### config.mk
export PLATFORM = ihp-sg13g2
export DESIGN_NAME = change_dispenser
export DESIGN_NICKNAME = d
export VERILOG_FILES = /design/src/rtl/change_dispenser_pkg.sv /design/src/rtl/change_dispenser_coin_select.sv /design/src/rtl/change_dispenser.sv
export SDC_FILE = /design/constraint.sdc
export NUM_CORES = 1
export LEC_CHECK = 0
export BUFFER_PORTS_ARGS = -buffer_cell sg13g2_buf_2
export CORE_ASPECT_RATIO = 1.1
export CORE_MARGIN = 22
export CORE_UTILIZATION = 45
export CTS_CLUSTER_SIZE = 4
export DETAILED_ROUTE_END_ITERATION = 12
export GPL_ROUTABILITY_DRIVEN = 0
export PLACE_DENSITY = 0.7
export SETUP_SLACK_MARGIN = 0.02
export SLEW_MARGIN = 20
export SYNTH_ARGS = -nofsm -noshare
export SYNTH_HDL_FRONTEND = slang
export SYNTH_SLANG_ARGS = --single-unit
### constraint.sdc
create_clock -name clk -period 2.16 [get_ports clk]
set_clock_uncertainty 0.1 [all_clocks]
set_input_delay 0.216 -clock clk [delete_from_list [all_inputs] [get_ports clk]]
set_output_delay 0.216 -clock clk [all_outputs]
set_load 0.005 [all_outputs]
### src/rtl/change_dispenser_pkg.sv
// Shared definitions for the change dispenser: total width, coin values,
// one-hot coin bit positions and FSM state encoding.
package change_dispenser_pkg;

  localparam int unsigned kTotalBits = 31;

  localparam int unsigned kCoinVal0 = 100;
  localparam int unsigned kCoinVal1 = 500;
  localparam int unsigned kCoinVal2 = 1000;

  localparam int unsigned kCoinIdx0 = 0;
  localparam int unsigned kCoinIdx1 = 1;
  localparam int unsigned kCoinIdx2 = 2;

  typedef enum logic [1:0] {
    StIdle     = 2'd0,
    StLoad     = 2'd1,
    StDispense = 2'd2,
    StDone     = 2'd3
  } state_e;

endpackage

### src/rtl/change_dispenser_coin_select.sv
// Combinational largest-fit coin picker: remaining amount -> one-hot coin
// select and its value. All-zero when nothing fits.
module change_dispenser_coin_select
  import change_dispenser_pkg::*;
#(
  parameter int unsigned TOTAL_BITS = kTotalBits,
  parameter int unsigned COIN_VAL0  = kCoinVal0,
  parameter int unsigned COIN_VAL1  = kCoinVal1,
  parameter int unsigned COIN_VAL2  = kCoinVal2
) (
  input  logic [TOTAL_BITS-1:0] remaining,
  output logic [2:0]            coin,
  output logic [TOTAL_BITS-1:0] coin_val
);

  always_comb begin
    coin     = '0;
    coin_val = '0;
    if (remaining >= TOTAL_BITS'(COIN_VAL2)) begin
      coin[kCoinIdx2] = 1'b1;
      coin_val        = TOTAL_BITS'(COIN_VAL2);
    end else if (remaining >= TOTAL_BITS'(COIN_VAL1)) begin
      coin[kCoinIdx1] = 1'b1;
      coin_val        = TOTAL_BITS'(COIN_VAL1);
    end else if (remaining >= TOTAL_BITS'(COIN_VAL0)) begin
      coin[kCoinIdx0] = 1'b1;
      coin_val        = TOTAL_BITS'(COIN_VAL0);
    end
  end

endmodule

### src/rtl/change_dispenser.sv
// Latches the running total on a return trigger and pays it out one coin at a
// time (largest first) over a valid/ready handshake, then pulses done.
module change_dispenser
  import change_dispenser_pkg::*;
#(
  parameter int unsigned TOTAL_BITS = kTotalBits,
  parameter int unsigned COIN_VAL0  = kCoinVal0,
  parameter int unsigned COIN_VAL1  = kCoinVal1,
  parameter int unsigned COIN_VAL2  = kCoinVal2
) (
  input  logic                  clk,
  input  logic                  reset,
  input  logic                  i_trigger_return,
  input  logic [TOTAL_BITS-1:0] i_total,
  input  logic                  i_coin_ready,
  output logic                  o_coin_valid,
  output logic [2:0]            o_return_coin,
  output logic                  o_busy,
  output logic                  o_done,
  output logic [TOTAL_BITS-1:0] o_remaining,
  output logic [TOTAL_BITS-1:0] o_residual
);

  state_e                  state_q, state_d;
  logic [TOTAL_BITS-1:0]   remaining_q, remaining_d;
  logic [TOTAL_BITS-1:0]   residual_q, residual_d;
  logic [2:0]              coin_q, coin_d;
  logic [TOTAL_BITS-1:0]   coin_val_q, coin_val_d;
  logic [2:0]              sel_coin;
  logic [TOTAL_BITS-1:0]   sel_val;
  logic                    fire;

  // Selection looks at next-state remaining so the coin register is already
  // correct on the cycle DISPENSE is entered or after each fire.
  change_dispenser_coin_select #(
    .TOTAL_BITS (TOTAL_BITS),
    .COIN_VAL0  (COIN_VAL0),
    .COIN_VAL1  (COIN_VAL1),
    .COIN_VAL2  (COIN_VAL2)
  ) u_coin_select (
    .remaining (remaining_d),
    .coin      (sel_coin),
    .coin_val  (sel_val)
  );

  assign fire = (state_q == StDispense) && i_coin_ready;

  always_comb begin
    state_d     = state_q;
    remaining_d = remaining_q;
    residual_d  = residual_q;
    unique case (state_q)
      StIdle: begin
        if (i_trigger_return) begin
          remaining_d = i_total;
          residual_d  = '0;
          state_d     = StLoad;
        end
      end
      StLoad: begin
        state_d = (remaining_q >= TOTAL_BITS'(COIN_VAL0)) ? StDispense : StDone;
      end
      StDispense: begin
        if (fire) begin
          remaining_d = remaining_q - coin_val_q;
          if (remaining_d < TOTAL_BITS'(COIN_VAL0)) state_d = StDone;
        end
      end
      StDone: begin
        residual_d  = remaining_q;
        remaining_d = '0;
        state_d     = StIdle;
      end
      default: state_d = StIdle;
    endcase
    coin_d     = (state_d == StDispense) ? sel_coin : '0;
    coin_val_d = (state_d == StDispense) ? sel_val  : '0;
  end

  always_ff @(posedge clk) begin
    if (reset) begin
      state_q     <= StIdle;
      remaining_q <= '0;
      residual_q  <= '0;
      coin_q      <= '0;
      coin_val_q  <= '0;
    end else begin
      state_q     <= state_d;
      remaining_q <= remaining_d;
      residual_q  <= residual_d;
      coin_q      <= coin_d;
      coin_val_q  <= coin_val_d;
    end
  end

  assign o_coin_valid  = (state_q == StDispense);
  assign o_return_coin = coin_q;
  assign o_busy        = (state_q != StIdle);
  assign o_done        = (state_q == StDone);
  assign o_remaining   = remaining_q;
  assign o_residual    = residual_q;

  a_no_underflow: assert property (@(posedge clk) disable iff (reset)
    fire |-> (remaining_q >= coin_val_q));

endmodule

## Word-level counts from Yosys, hierarchy flattened

Index checks and enable logic that the tools add are counted.

- Register bits after elaboration: 98
- Bits in latches: 0
- Bits in writable memories: 0
- ROM bits: 0
- Input port bits: 35
- Output and inout bits: 68
- Word-level logic and storage cells: 45
- Memories kept: 0

- Add/sub/neg operators: 1
- Multipliers: 0
- Div/mod/pow operators: 0
- Order comparisons: 5
- Equality and inequality tests: 5
- Shifts and indexed selects: 0
- Mux-type cells: 16
- Bitwise gates (word level): 1
- Reduce and logical (&&, ||, !) cells: 8

Operator list:

| kind | count |
|---|---|
| 2-to-1 mux 31 bit | 3 |
| case mux 31 bit (3 select lines) | 1 |
| >= comparator 31 x 7 -> 1 bit (second input constant) | 2 |
| case mux 31 bit (2 select lines) | 1 |
| >= comparator 31 x 10 -> 1 bit (second input constant) | 1 |
| >= comparator 31 x 9 -> 1 bit (second input constant) | 1 |
| less-than comparator 31 x 7 -> 1 bit (second input constant) | 1 |
| subtractor 31 bit | 1 |
| 2-to-1 mux 10 bit | 2 |
| case mux 2 bit (4 select lines) | 1 |
| 2-to-1 mux 7 bit | 1 |
| equality test 2 bit (second input constant) | 3 |
| 2-to-1 mux 2 bit | 3 |
| 2-to-1 mux 1 bit | 4 |
| nonzero test 2 bit | 2 |
| OR reduction 4 bit | 1 |
| OR reduction 3 bit | 1 |
| equality test 2 x 1 -> 1 bit (second input constant) | 1 |
| logical NOT 2 bit | 1 |
| != test 2 bit (second input constant) | 1 |
| AND reduction 2 bit | 1 |
| OR reduction 2 bit | 1 |
| logical AND 1 bit | 1 |
| inverter 1 bit | 1 |

## Depth between registers and ports, before layout

Gate-level depths: netlist of the first run.

- Depth in word-level cells: 8
- Gate-level depth with buffers: 14
- Depth with buffers taken out: 11

## Modules after synthesis

Synthesis of the first run repeated with hierarchy kept, for this count alone.

- Cell total of the unflattened synthesis: 1029
- Area, all modules: 13715.7 µm²

Modules (own cells, without submodules):

| module | times used | cells an instance | area an instance (µm²) | sequential area each (µm²) |
|---|---|---|---|---|
| change_dispenser | 1 | 972 | 13193.1 | 4800.9 |
| change_dispenser_coin_select | 1 | 57 | 522.5 | 0.0 |

## Worst setup path before layout of the first run

Ideal clock, no wire load.

- Kind: register to register
- Start point: reg remaining_q[18] (netlist: o_remaining[18])
- End point: reg coin_val_q[2]
- Setup time: 139 ps
- Arrival: 1826 ps
- Data required time: 1921 ps
- Path slack: 95 ps
- Stages on the path, launching flop included: 12
- Buffers on the path: 1
- Period minus slack after synthesis: 2065 ps
- Cells stage by stage: dfrbpq_1 buf_16 or4_1 nor4_2 nand4_1 nor4_2 a21oi_2 nor3_2 nand4_1 nor4_2 nand4_1 nor4_1

- Longest elaborated chain between the ends: 8
- Elaborated cells between the ends (all ways): 18
- Those cells by class: 1 x add/sub; 5 x order compare; 1 x eq/ne; 9 x mux; 1 x bitwise; 1 x reduce/logical

RTL lines:

| element | RTL line | RTL |
|---|---|---|
| from (decl) | change_dispenser.sv:25 | `logic [TOTAL_BITS-1:0] remaining_q, remaining_d;` |
| from (signal assigned) | change_dispenser.sv:89 | `remaining_q <= remaining_d;` |
| subtractor 31 bit | change_dispenser.sv:65 | `remaining_d = remaining_q - coin_val_q;` |
| less-than comparator 31 x 7 -> 1 bit | change_dispenser.sv:66 | `if (remaining_d < TOTAL_BITS'(COIN_VAL0)) state_d = StDone;` |
| 2-to-1 mux 2 bit | change_dispenser.sv:66 |  |
| 2-to-1 mux 2 bit | change_dispenser.sv:64 | `if (fire) begin` |
| case mux 2 bit (4 select lines) | change_dispenser.sv:52 | `unique case (state_q)` |
| equality test 2 bit | change_dispenser.sv:77 | `coin_val_d = (state_d == StDispense) ? sel_val : '0;` |
| inverter 1 bit (no line) | -- |  |
| OR reduction 3 bit (no line) | -- |  |
| to (signal assigned) | change_dispenser.sv:92 | `coin_val_q <= coin_val_d;` |
| to (decl) | change_dispenser.sv:28 | `logic [TOTAL_BITS-1:0] coin_val_q, coin_val_d;` |

Several ways; a longest one is shown, not always the timed one.
A chain may end at the register's enable or synchronous reset.

## Worst setup path in the final report of the first run

- Start point: reg coin_val_q[2]
- End point: reg remaining_q[24] (netlist: o_remaining[24])

- Longest elaborated chain between the ends: 3

RTL lines:

| element | RTL line |
|---|---|
| subtractor 31 bit | change_dispenser.sv:65 |
| 2-to-1 mux 31 bit | change_dispenser.sv:64 |
| case mux 31 bit (3 select lines) | change_dispenser.sv:52 |

No other way between the ends.

==> load_flow_metrics.sql, run 1 <==
INSERT INTO impl_metrics (metric_group, metric, value, unit) VALUES
('floorplan', 'die_height', '188', 'um'),
('timing', 'fmaxAchievable', '411', 'MHz'),
('timing', 'report.final.slew_viol_count', '0', ''),
('floorplan', 'io-pin-count', '103', ''),
('timing', 'fanout_violations', '1', ''),
('worst_setup_path', 'r2r_cells', '19', ''),
('final_layout', 'number_of_antenna_cells_inserted', '0', ''),
('run', 'drv.max_cap_violation_count', '0', ''),
('final_layout', 'share_of_cells_above_drive_strength_1', '18.9', '%'),
('global_route', 'grt_pass1_vias', '5522', ''),
('timing', 'timing.final.ws_setup', '-271', 'ps'),
('yosys', 'distinct_cell_type_count_after_synthesis', '35', ''),
('timing', 'report.final.setup_viol', '8', ''),
('yosys', 'synth_cells', '597', ''),
('final_layout', 'layoutNonFillerInstCount', '950', ''),
('floorplan', 'effective_utilization_at_floorplan', '46.6', '%'),
('cts', 'cts_buffers', '17', ''),
('global_route', 'grt_start_max_net_pins', '17', ''),
('timing', 'finalHoldViolations', '0', ''),
('yosys', 'synth.ff_latch_count', '70', ''),
('final_layout', 'utilization', '65.7', '%'),
('place', 'port-buffer-count', '102', ''),
('drt', 'detail-route-antenna-nets', '0', ''),
('drt', 'metal3RoutedLength', '10600', 'um'),
('outcome', 'outcome', 'complete, but fails checks', ''),
('drt', 'maxUsedRoutingLayer', 'Metal5', ''),
('drt', 'route.detailed.wl_per_inst', '26.2', 'um'),
('floorplan', 'well_tap_count', '0', ''),
('cts', 'tritoncts', 'built', ''),
('floorplan', 'core', '18300', 'sq um'),
('cts', 'tritoncts_num_sinks', '70', ''),
('power_and_ir_drop', 'ir_worst_vdd', '7.07', 'mV'),
('timing', 'rsz0062_at_grt', 'yes', ''),
('floorplan', 'row_count', '37', ''),
('worst_hold_path', 'whs_endpoint', 'o_residual[11]', ''),
('outcome', 'violations_in_the_final_reports', 'fanout limit, setup timing', ''),
('place', 'post-dp-hpwl', '19500', 'um'),
('drt', 'first_pass_iters', '5', ''),
('drt', 'drc', '0', ''),
('final_layout', 'design_area', '12000', 'sq um'),
('worst_hold_path', 'worst_hold_startpoint', 'reset', ''),
('yosys', 'synth-seq-area-share', '40.3', '%'),
('yosys', 'yosys_warnings', '1', ''),
('cts', 'clockRootBuffer', 'sg13g2_buf_8', ''),
('floorplan', 'die_x', '175', 'um'),
('worst_hold_path', 'hold_path_depth', '2', ''),
('timing', 'worst_pin_slew', '318', 'ps'),
('floorplan', 'die_footprint', '32900', 'sq um'),
('final_layout', 'area.sequential', '3440', 'sq um'),
('place', 'placed_cells', '883', ''),
('power_and_ir_drop', 'power_density', '361', 'nW/um^2'),
('final_layout', 'number_of_fill_cells_in_the_layout', '994', ''),
('yosys', 'post_synth.cell_area_avg', '14.2', 'sq um'),
('final_layout', 'area_growth', '41.1', '%'),
('cts', 'htreeDepth', '4', ''),
('drt', 'postRouteWirelength', '24900', 'um'),
('worst_setup_path', 'r2r_slack', '-270', 'ps'),
('worst_setup_path', 'critical_path.reg2reg.startpoint', 'coin_val_q[2]', ''),
('global_route', 'grt_first_pass_wirelength', '37800', 'um'),
('worst_setup_path', 'rr_endpoint', 'o_remaining[24]', ''),
('cts', 'clkLatencyLatePin', '300', 'ps'),
('timing', 'timing.max_slew.rel_slack', '87.3', '%'),
('global_route', 'grt_usage', '10.1', '%'),
('worst_setup_path', 'cp-start-kind', 'register', ''),
('timing', 'timing.final.crit_share', '113', '%'),
('worst_setup_path', 'critPathKind', 'reg -> reg', ''),
('worst_setup_path', 'worstPathMaxFanout', '5', ''),
('final_layout', 'multi_input_comb_area', '4500', 'sq um'),
('worst_setup_path', 'timing.critical_path.to_type', 'register', ''),
('global_route', 'grt_overflow_total', '0', ''),
('cts', 'ctsLongestPathBuffers', '2', '');
[cell usage after synthesis (all sizes together) (16+ instances only)]
library cell  instances  area [sq um]
nor4                 18           250
inv                  22           120
dfrbpq               70          3430
buf                  57           552
and2                 16           145
a21oi                68           622
nand3                46           417
a221oi               23           334
o21ai                34           308
nor2                 52           377
nor3                 17           176
nand2                65           472
nor2b                19           176
[routing by layer]
layer | GRT usage (%) | vias up
Metal5 | 0 | -
Metal4 | 0.436 | 21
Metal3 | 15.8 | 371
Metal2 | 25.2 | 2508
Metal1 | - | 2799
[layout by cell type, fill, tap and decap left out, types with 14 or more instances in the layout]
master / n
sg13g2_a21oi_1: 64
sg13g2_a221oi_1: 23
sg13g2_and2_1: 14
sg13g2_buf_1: 182
sg13g2_buf_16: 16
sg13g2_buf_2: 122
sg13g2_dfrbpq_1: 65
sg13g2_inv_1: 32
sg13g2_nand2_1: 64
sg13g2_nand3_1: 46
sg13g2_nor2_1: 52
sg13g2_nor2b_1: 15
sg13g2_o21ai_1: 34
sg13g2_tiehi: 70
[worst max path at each step]
stage | startpoint | to | slack (ps) | cells past startpoint
floorplan | o_remaining[18] | coin_val_q[2] | 100 | 11
global placement | o_remaining[8] | coin_val_q[2] | -110 | 11
detailed placement | o_remaining[8] | o_return_coin[0] | -210 | 11
CTS | coin_val_q[2] | o_remaining[13] | -70 | 21
global route | o_remaining[9] | o_return_coin[0] | -400 | 14
finish | coin_val_q[2] | o_remaining[24] | -270 | 19
[worst max-delay path: stages (launching register included)]
cell and delay (ps):
sg13g2_dfrbpq_1 180, sg13g2_nor2b_2 130, sg13g2_a221oi_1 100, sg13g2_a21o_2 200, sg13g2_a221oi_1 170, sg13g2_buf_2 140, sg13g2_buf_8 80, sg13g2_buf_8 70
sg13g2_nand3_1 130, sg13g2_xor2_1 140, sg13g2_o21ai_1 180, sg13g2_buf_1 120, sg13g2_buf_1 70, sg13g2_buf_1 70, sg13g2_buf_1 70, sg13g2_buf_1 70
sg13g2_buf_1 70, sg13g2_buf_1 70, sg13g2_buf_1 60, sg13g2_nor2b_1 90
[power breakdown]
| part | internal [W] | total [W] | switching, W |
|---|---|---|---|
| Combinational | 0.000382 | 0.000877 | 0.000495 |
| Clock | 0.00112 | 0.00159 | 0.000472 |
| Sequential | 0.00182 | 0.00185 | 0.0000308 |
[area by class of cell]
cell class	count	share of cell area (%)
Inverter	22	0.999
Timing Repair Buffer	314	21.9
Tie cell	70	4.24
Clock inverter	10	0.454
Sequential cell	70	28.7
Clock buffer	17	6.25
Multi-Input combinational cell	447	37.5
[what timing repair did]
item | 4_1_cts | 5_1_grt
hold buffers | 2 | 0
gates resized for setup | 19 | 14
pin swaps | 21 | 22
hold endpoints to repair | 2 | 0
setup buffers | 23 | 23
endpoints found under the setup margin | 6 | 8
[stage by stage]
stage	hold slack (ps)	TNS, ps	power [W]
after floorplan	190	0	0.00233
after global placement	190	-492	0.00262
after detailed placement	195	-754	0.00263
after CTS	10.3	-370	0.00427
after global routing	5.20	-2520	0.00448
final	26.7	-1160	0.00433
[registers in the layout (all words and copies together), names as in the netlist]
register       cells
coin_val_q         4
o_remaining       31
o_residual        31
o_return_coin      2
state_q            2
[kinds of logic (layout without fill, tap and decap cells)]
group	Yosys count	count (layout)	share of synthesized area, %
buffers and inverters	79	363	7.90
xor gates and xnor gates	14	14	2.39
muxes	10	10	2.13
other	1	70	0.0854
and+or+nand+nor	276	276	29.3
DFF	70	70	40.3
AOI/OAI and AO/OA	147	147	17.9
No activity file was read; power rests on OpenSTA's default activity.
==> run 2, diff against run 1 <==
- ABC_AREA: default -> 1
- PLACE_DENSITY: 0.7 -> 0.71
==> run 2 against run 1 <==
The flow still finishes with violations (fanout limit, setup timing); maximum frequency up 11%; area after synthesis down 11%; routed wire length down 23%; combinational power down 18%; clock-buffer cell count unchanged; critical path type unchanged.
==> load_flow_metrics.sql, run 2 <==
INSERT INTO impl_metrics (metric_group, metric, value, unit) VALUES
('drt', 'avgViaCountPerCell', '5.50', ''),
('timing', 'timing.max_slew.rel_slack', '90.2', '%'),
('cts', 'tritoncts_num_sinks', '70', ''),
('final_layout', 'multi_input_comb_area', '3670', 'sq um'),
('outcome', 'outcome', 'complete, but fails checks', ''),
('final_layout', 'share_of_cells_above_drive_strength_1', '24.1', '%'),
('floorplan', 'die_height', '180', 'um'),
('drt', 'drc', '0', ''),
('yosys', 'synth_cells', '541', ''),
('floorplan', 'well_tap_count', '0', ''),
('cts', 'clkLatencyLatePin', '340', 'ps'),
('power_and_ir_drop', 'ir_worst_vdd', '8.44', 'mV'),
('worst_hold_path', 'worst_hold_startpoint', 'i_total[15]', ''),
('final_layout', 'number_of_fill_cells_in_the_layout', '917', ''),
('cts', 'ctsLongestPathBuffers', '2', ''),
('timing', 'report.final.setup_viol', '3', ''),
('floorplan', 'die_x', '167', 'um'),
('global_route', 'grt_start_max_net_pins', '17', ''),
('worst_setup_path', 'critPathKind', 'reg -> reg', ''),
('drt', 'num_vias', '4411', ''),
('yosys', 'post-synth-top-count-cell', 'sg13g2_nand2_1', ''),
('worst_hold_path', 'worstHoldPathType', 'in -> reg', ''),
('yosys', 'syn_area', '7530', 'sq um'),
('drt', 'first_pass_iters', '4', ''),
('worst_setup_path', 'crit_required', '2280', 'ps'),
('timing', 'worst_hold_slack', '48.6', 'ps'),
('global_route', 'grt_overflow_total', '0', ''),
('drt', 'routed-wl-metal4', '785', 'um'),
('worst_setup_path', 'worstPathMaxFanout', '6', ''),
('final_layout', 'area.sequential', '3440', 'sq um'),
('timing', 'timing.final.crit_share', '101', '%'),
('cts', 'tritoncts', 'built', ''),
('power_and_ir_drop', 'power.leakage', '436', 'nW'),
('yosys', 'synth.ff_latch_count', '70', ''),
('drt', 'route.detailed.wl_per_inst', '23.8', 'um'),
('timing', 'fmaxAchievable', '458', 'MHz'),
('timing', 'clock_period_minus_worst_slack', '2180', 'ps'),
('worst_setup_path', 'critical_path.startpoint', 'o_return_coin[1]', ''),
('yosys', 'synth-seq-area-share', '45.5', '%'),
('timing', 'timing.final.ws_setup', '-23.3', 'ps'),
('cts', 'path_clk_slew', '30', 'ps'),
('final_layout', 'number_of_antenna_cells_inserted', '0', ''),
('timing', 'fanout_violations', '1', ''),
('yosys', 'post_synth.cell_area_avg', '13.9', 'sq um'),
('floorplan', 'die_footprint', '30100', 'sq um'),
('global_route', 'initial_antenna_violation_count', '0', ''),
('drt', 'maxUsedRoutingLayer', 'Metal5', ''),
('drt', 'metal2Wirelength', '10100', 'um'),
('floorplan', 'core', '16300', 'sq um'),
('final_layout', 'final_common_cell', 'sg13g2_buf_2', ''),
('final_layout', 'utilization', '61.7', '%'),
('global_route', 'grt_pass1_vias', '4450', ''),
('yosys', 'synth_area_leaders', 'sg13g2_dfrbpq_1 46%, sg13g2_nand2_1 8.5%, sg13g2_a22oi_1 7.8%', ''),
('final_layout', 'layoutNonFillerInstCount', '802', ''),
('worst_setup_path', 'worst-endpoint-arrival', '2310', 'ps'),
('final_layout', 'nNetsFinal', '829', ''),
('yosys', 'ys_top_cells_by_count', '88 x sg13g2_nand2_1, 78 x sg13g2_nor2_1, 70 x sg13g2_dfrbpq_1', ''),
('final_layout', 'most_used_cells_in_the_layout_excluding_fill_and_tap_cells', '105 x sg13g2_buf_2, 81 x sg13g2_buf_1, 73 x sg13g2_nor2_1, 73 x sg13g2_nand2_1, 70 x sg13g2_tiehi', ''),
('timing', 'rsz0062_at_grt', 'yes', ''),
('cts', 'clockRootBuffer', 'sg13g2_buf_4', ''),
('place', 'post-dp-hpwl', '15600', 'um'),
('floorplan', 'row_count', '35', ''),
('timing', 'report.final.slew_viol_count', '0', ''),
('floorplan', 'io-pin-count', '103', ''),
('drt', 'detail-route-antenna-nets', '0', ''),
('timing', 'worst_pin_slew', '246', 'ps'),
('drt', 'drtIter0Drc', '220', ''),
('worst_setup_path', 'critical_path.reg2reg.startpoint', 'o_return_coin[1]', ''),
('drt', 'postRouteWirelength', '19100', 'um'),
('yosys', 'yosys_warnings', '1', ''),
('cts', 'htreeDepth', '4', ''),
('global_route', 'grt_first_pass_wirelength', '29400', 'um'),
('worst_setup_path', 'timing.critical_path.to_type', 'register', ''),
('worst_setup_path', 'cp-start-kind', 'register', ''),
('yosys', 'synth_top_flop_cell', 'sg13g2_dfrbpq_1', ''),
('timing', 'finalHoldViolations', '0', ''),
('final_layout', 'area_growth', '33.0', '%'),
('yosys', 'distinct_cell_type_count_after_synthesis', '32', ''),
('run', 'drv.max_cap_violation_count', '0', ''),
('cts', 'cts_buffers', '17', ''),
('place', 'port-buffer-count', '102', ''),
('yosys', 'netlist.area_leader.share', '45.5', '%'),
('place', 'pre_cts_slack', '-102', 'ps'),
('global_route', 'grt_usage', '8.62', '%'),
('power_and_ir_drop', 'power_density', '351', 'nW/um^2'),
('drt', 'metal3RoutedLength', '8250', 'um'),
('yosys', 'yosys.area.top_type', 'sg13g2_dfrbpq_1', ''),
('timing', 'finalSetupTns', '-64.5', 'ps'),
('outcome', 'violations_in_the_final_reports', 'fanout limit, setup timing', ''),
('place', 'placed_cells', '758', ''),
('floorplan', 'effective_utilization_at_floorplan', '46.3', '%');
[run 2: cell count changes in the layout (fill, tap and decap cells not counted), moves of 23 or more]
cell | before | now
sg13g2_a21oi_1 | 64 | 31
sg13g2_a22oi_1 | 13 | 54
sg13g2_buf_1 | 182 | 81
sg13g2_inv_1 | 32 | 63
sg13g2_nand2_2 | 1 | 25
sg13g2_nand3_1 | 46 | 23
[run 2: kinds of logic (layout without fill, tap and decap cells)]
kind of cell	count (synthesis)	count (layout)	share of synthesized area, %
XOR/XNOR	13	13	2.51
AND/OR/NAND/NOR	266	266	30.0
flip-flops	70	70	45.5
buffers and inverters	84	276	7.11
other	1	70	0.0964
AO/OA/AOI/OAI	107	107	14.8
[run 2: report_power, final]
| group | switching, W | internal, W | total [W] |
|---|---|---|---|
| clock | 0.000367 | 0.000572 | 0.000940 |
| sequential | 0.0000393 | 0.00182 | 0.00186 |
| combinational | 0.000436 | 0.000281 | 0.000718 |
| total | 0.000843 | 0.00268 | 0.00352 |
[run 2: per-layer routing]
layer,up-vias,GRT usage [%]
Metal2,1958,22.3
Metal4,2,0.109
Metal3,132,13.3
Metal1,2319,-
Metal5,-,0
[run 2: repair_timing]
action / CTS / global route
pin swaps: 5 / 19
gates resized for setup: 8 / 24
setup buffers: 5 / 9
endpoints found under the hold margin: 5 / 0
hold buffers: 3 / 0
endpoints found under the setup margin: 6 / 7
[run 2: area by class of cell]
cell class / count / area share (%)
timing repair buffer: 192 / 16.4
clock inverter: 10 / 0.543
sequential: 70 / 34.3
tie: 70 / 5.07
inverter: 57 / 3.20
multi-input combinational: 386 / 36.6
clock buffer: 17 / 3.91
[run 2: worst paths after layout]
kind                endpoint  slack, ps  cells after the start
max            coin_val_q[8]        -20                     20
min          o_remaining[15]         50                      3
max reg2reg    coin_val_q[8]        -20                     20
min reg2reg    o_residual[2]        210                      2
[run 2: critical path, cell delays in order, from the launching register on]
cell             delay (ps)
sg13g2_dfrbpq_1         220
sg13g2_xnor2_1          120
sg13g2_nor2b_1          140
sg13g2_nor2_2            50
sg13g2_nor2b_2           60
sg13g2_nor3_2            30
sg13g2_nor3_1           120
sg13g2_nand3_1          120
sg13g2_buf_4            110
sg13g2_nand2_2           40
sg13g2_xnor2_1          130
sg13g2_o21ai_1          120
sg13g2_nor2_2            90
sg13g2_nand2_2           60
sg13g2_nor2_2            70
sg13g2_nand3_1          110
sg13g2_nor2_2           100
sg13g2_buf_1             90
sg13g2_nand3_1          100
sg13g2_nand2_2           60
sg13g2_inv_1             30
[run 2: per-stage QoR]
stage | cell area (sq um) | total power (W)
finish | 10000 | 0.00352
global route | 10000 | 0.00368
CTS | 9850 | 0.00349
detailed placement | 9290 | 0.00253
global placement | 9290 | 0.00252
floorplan | 8030 | 0.00230
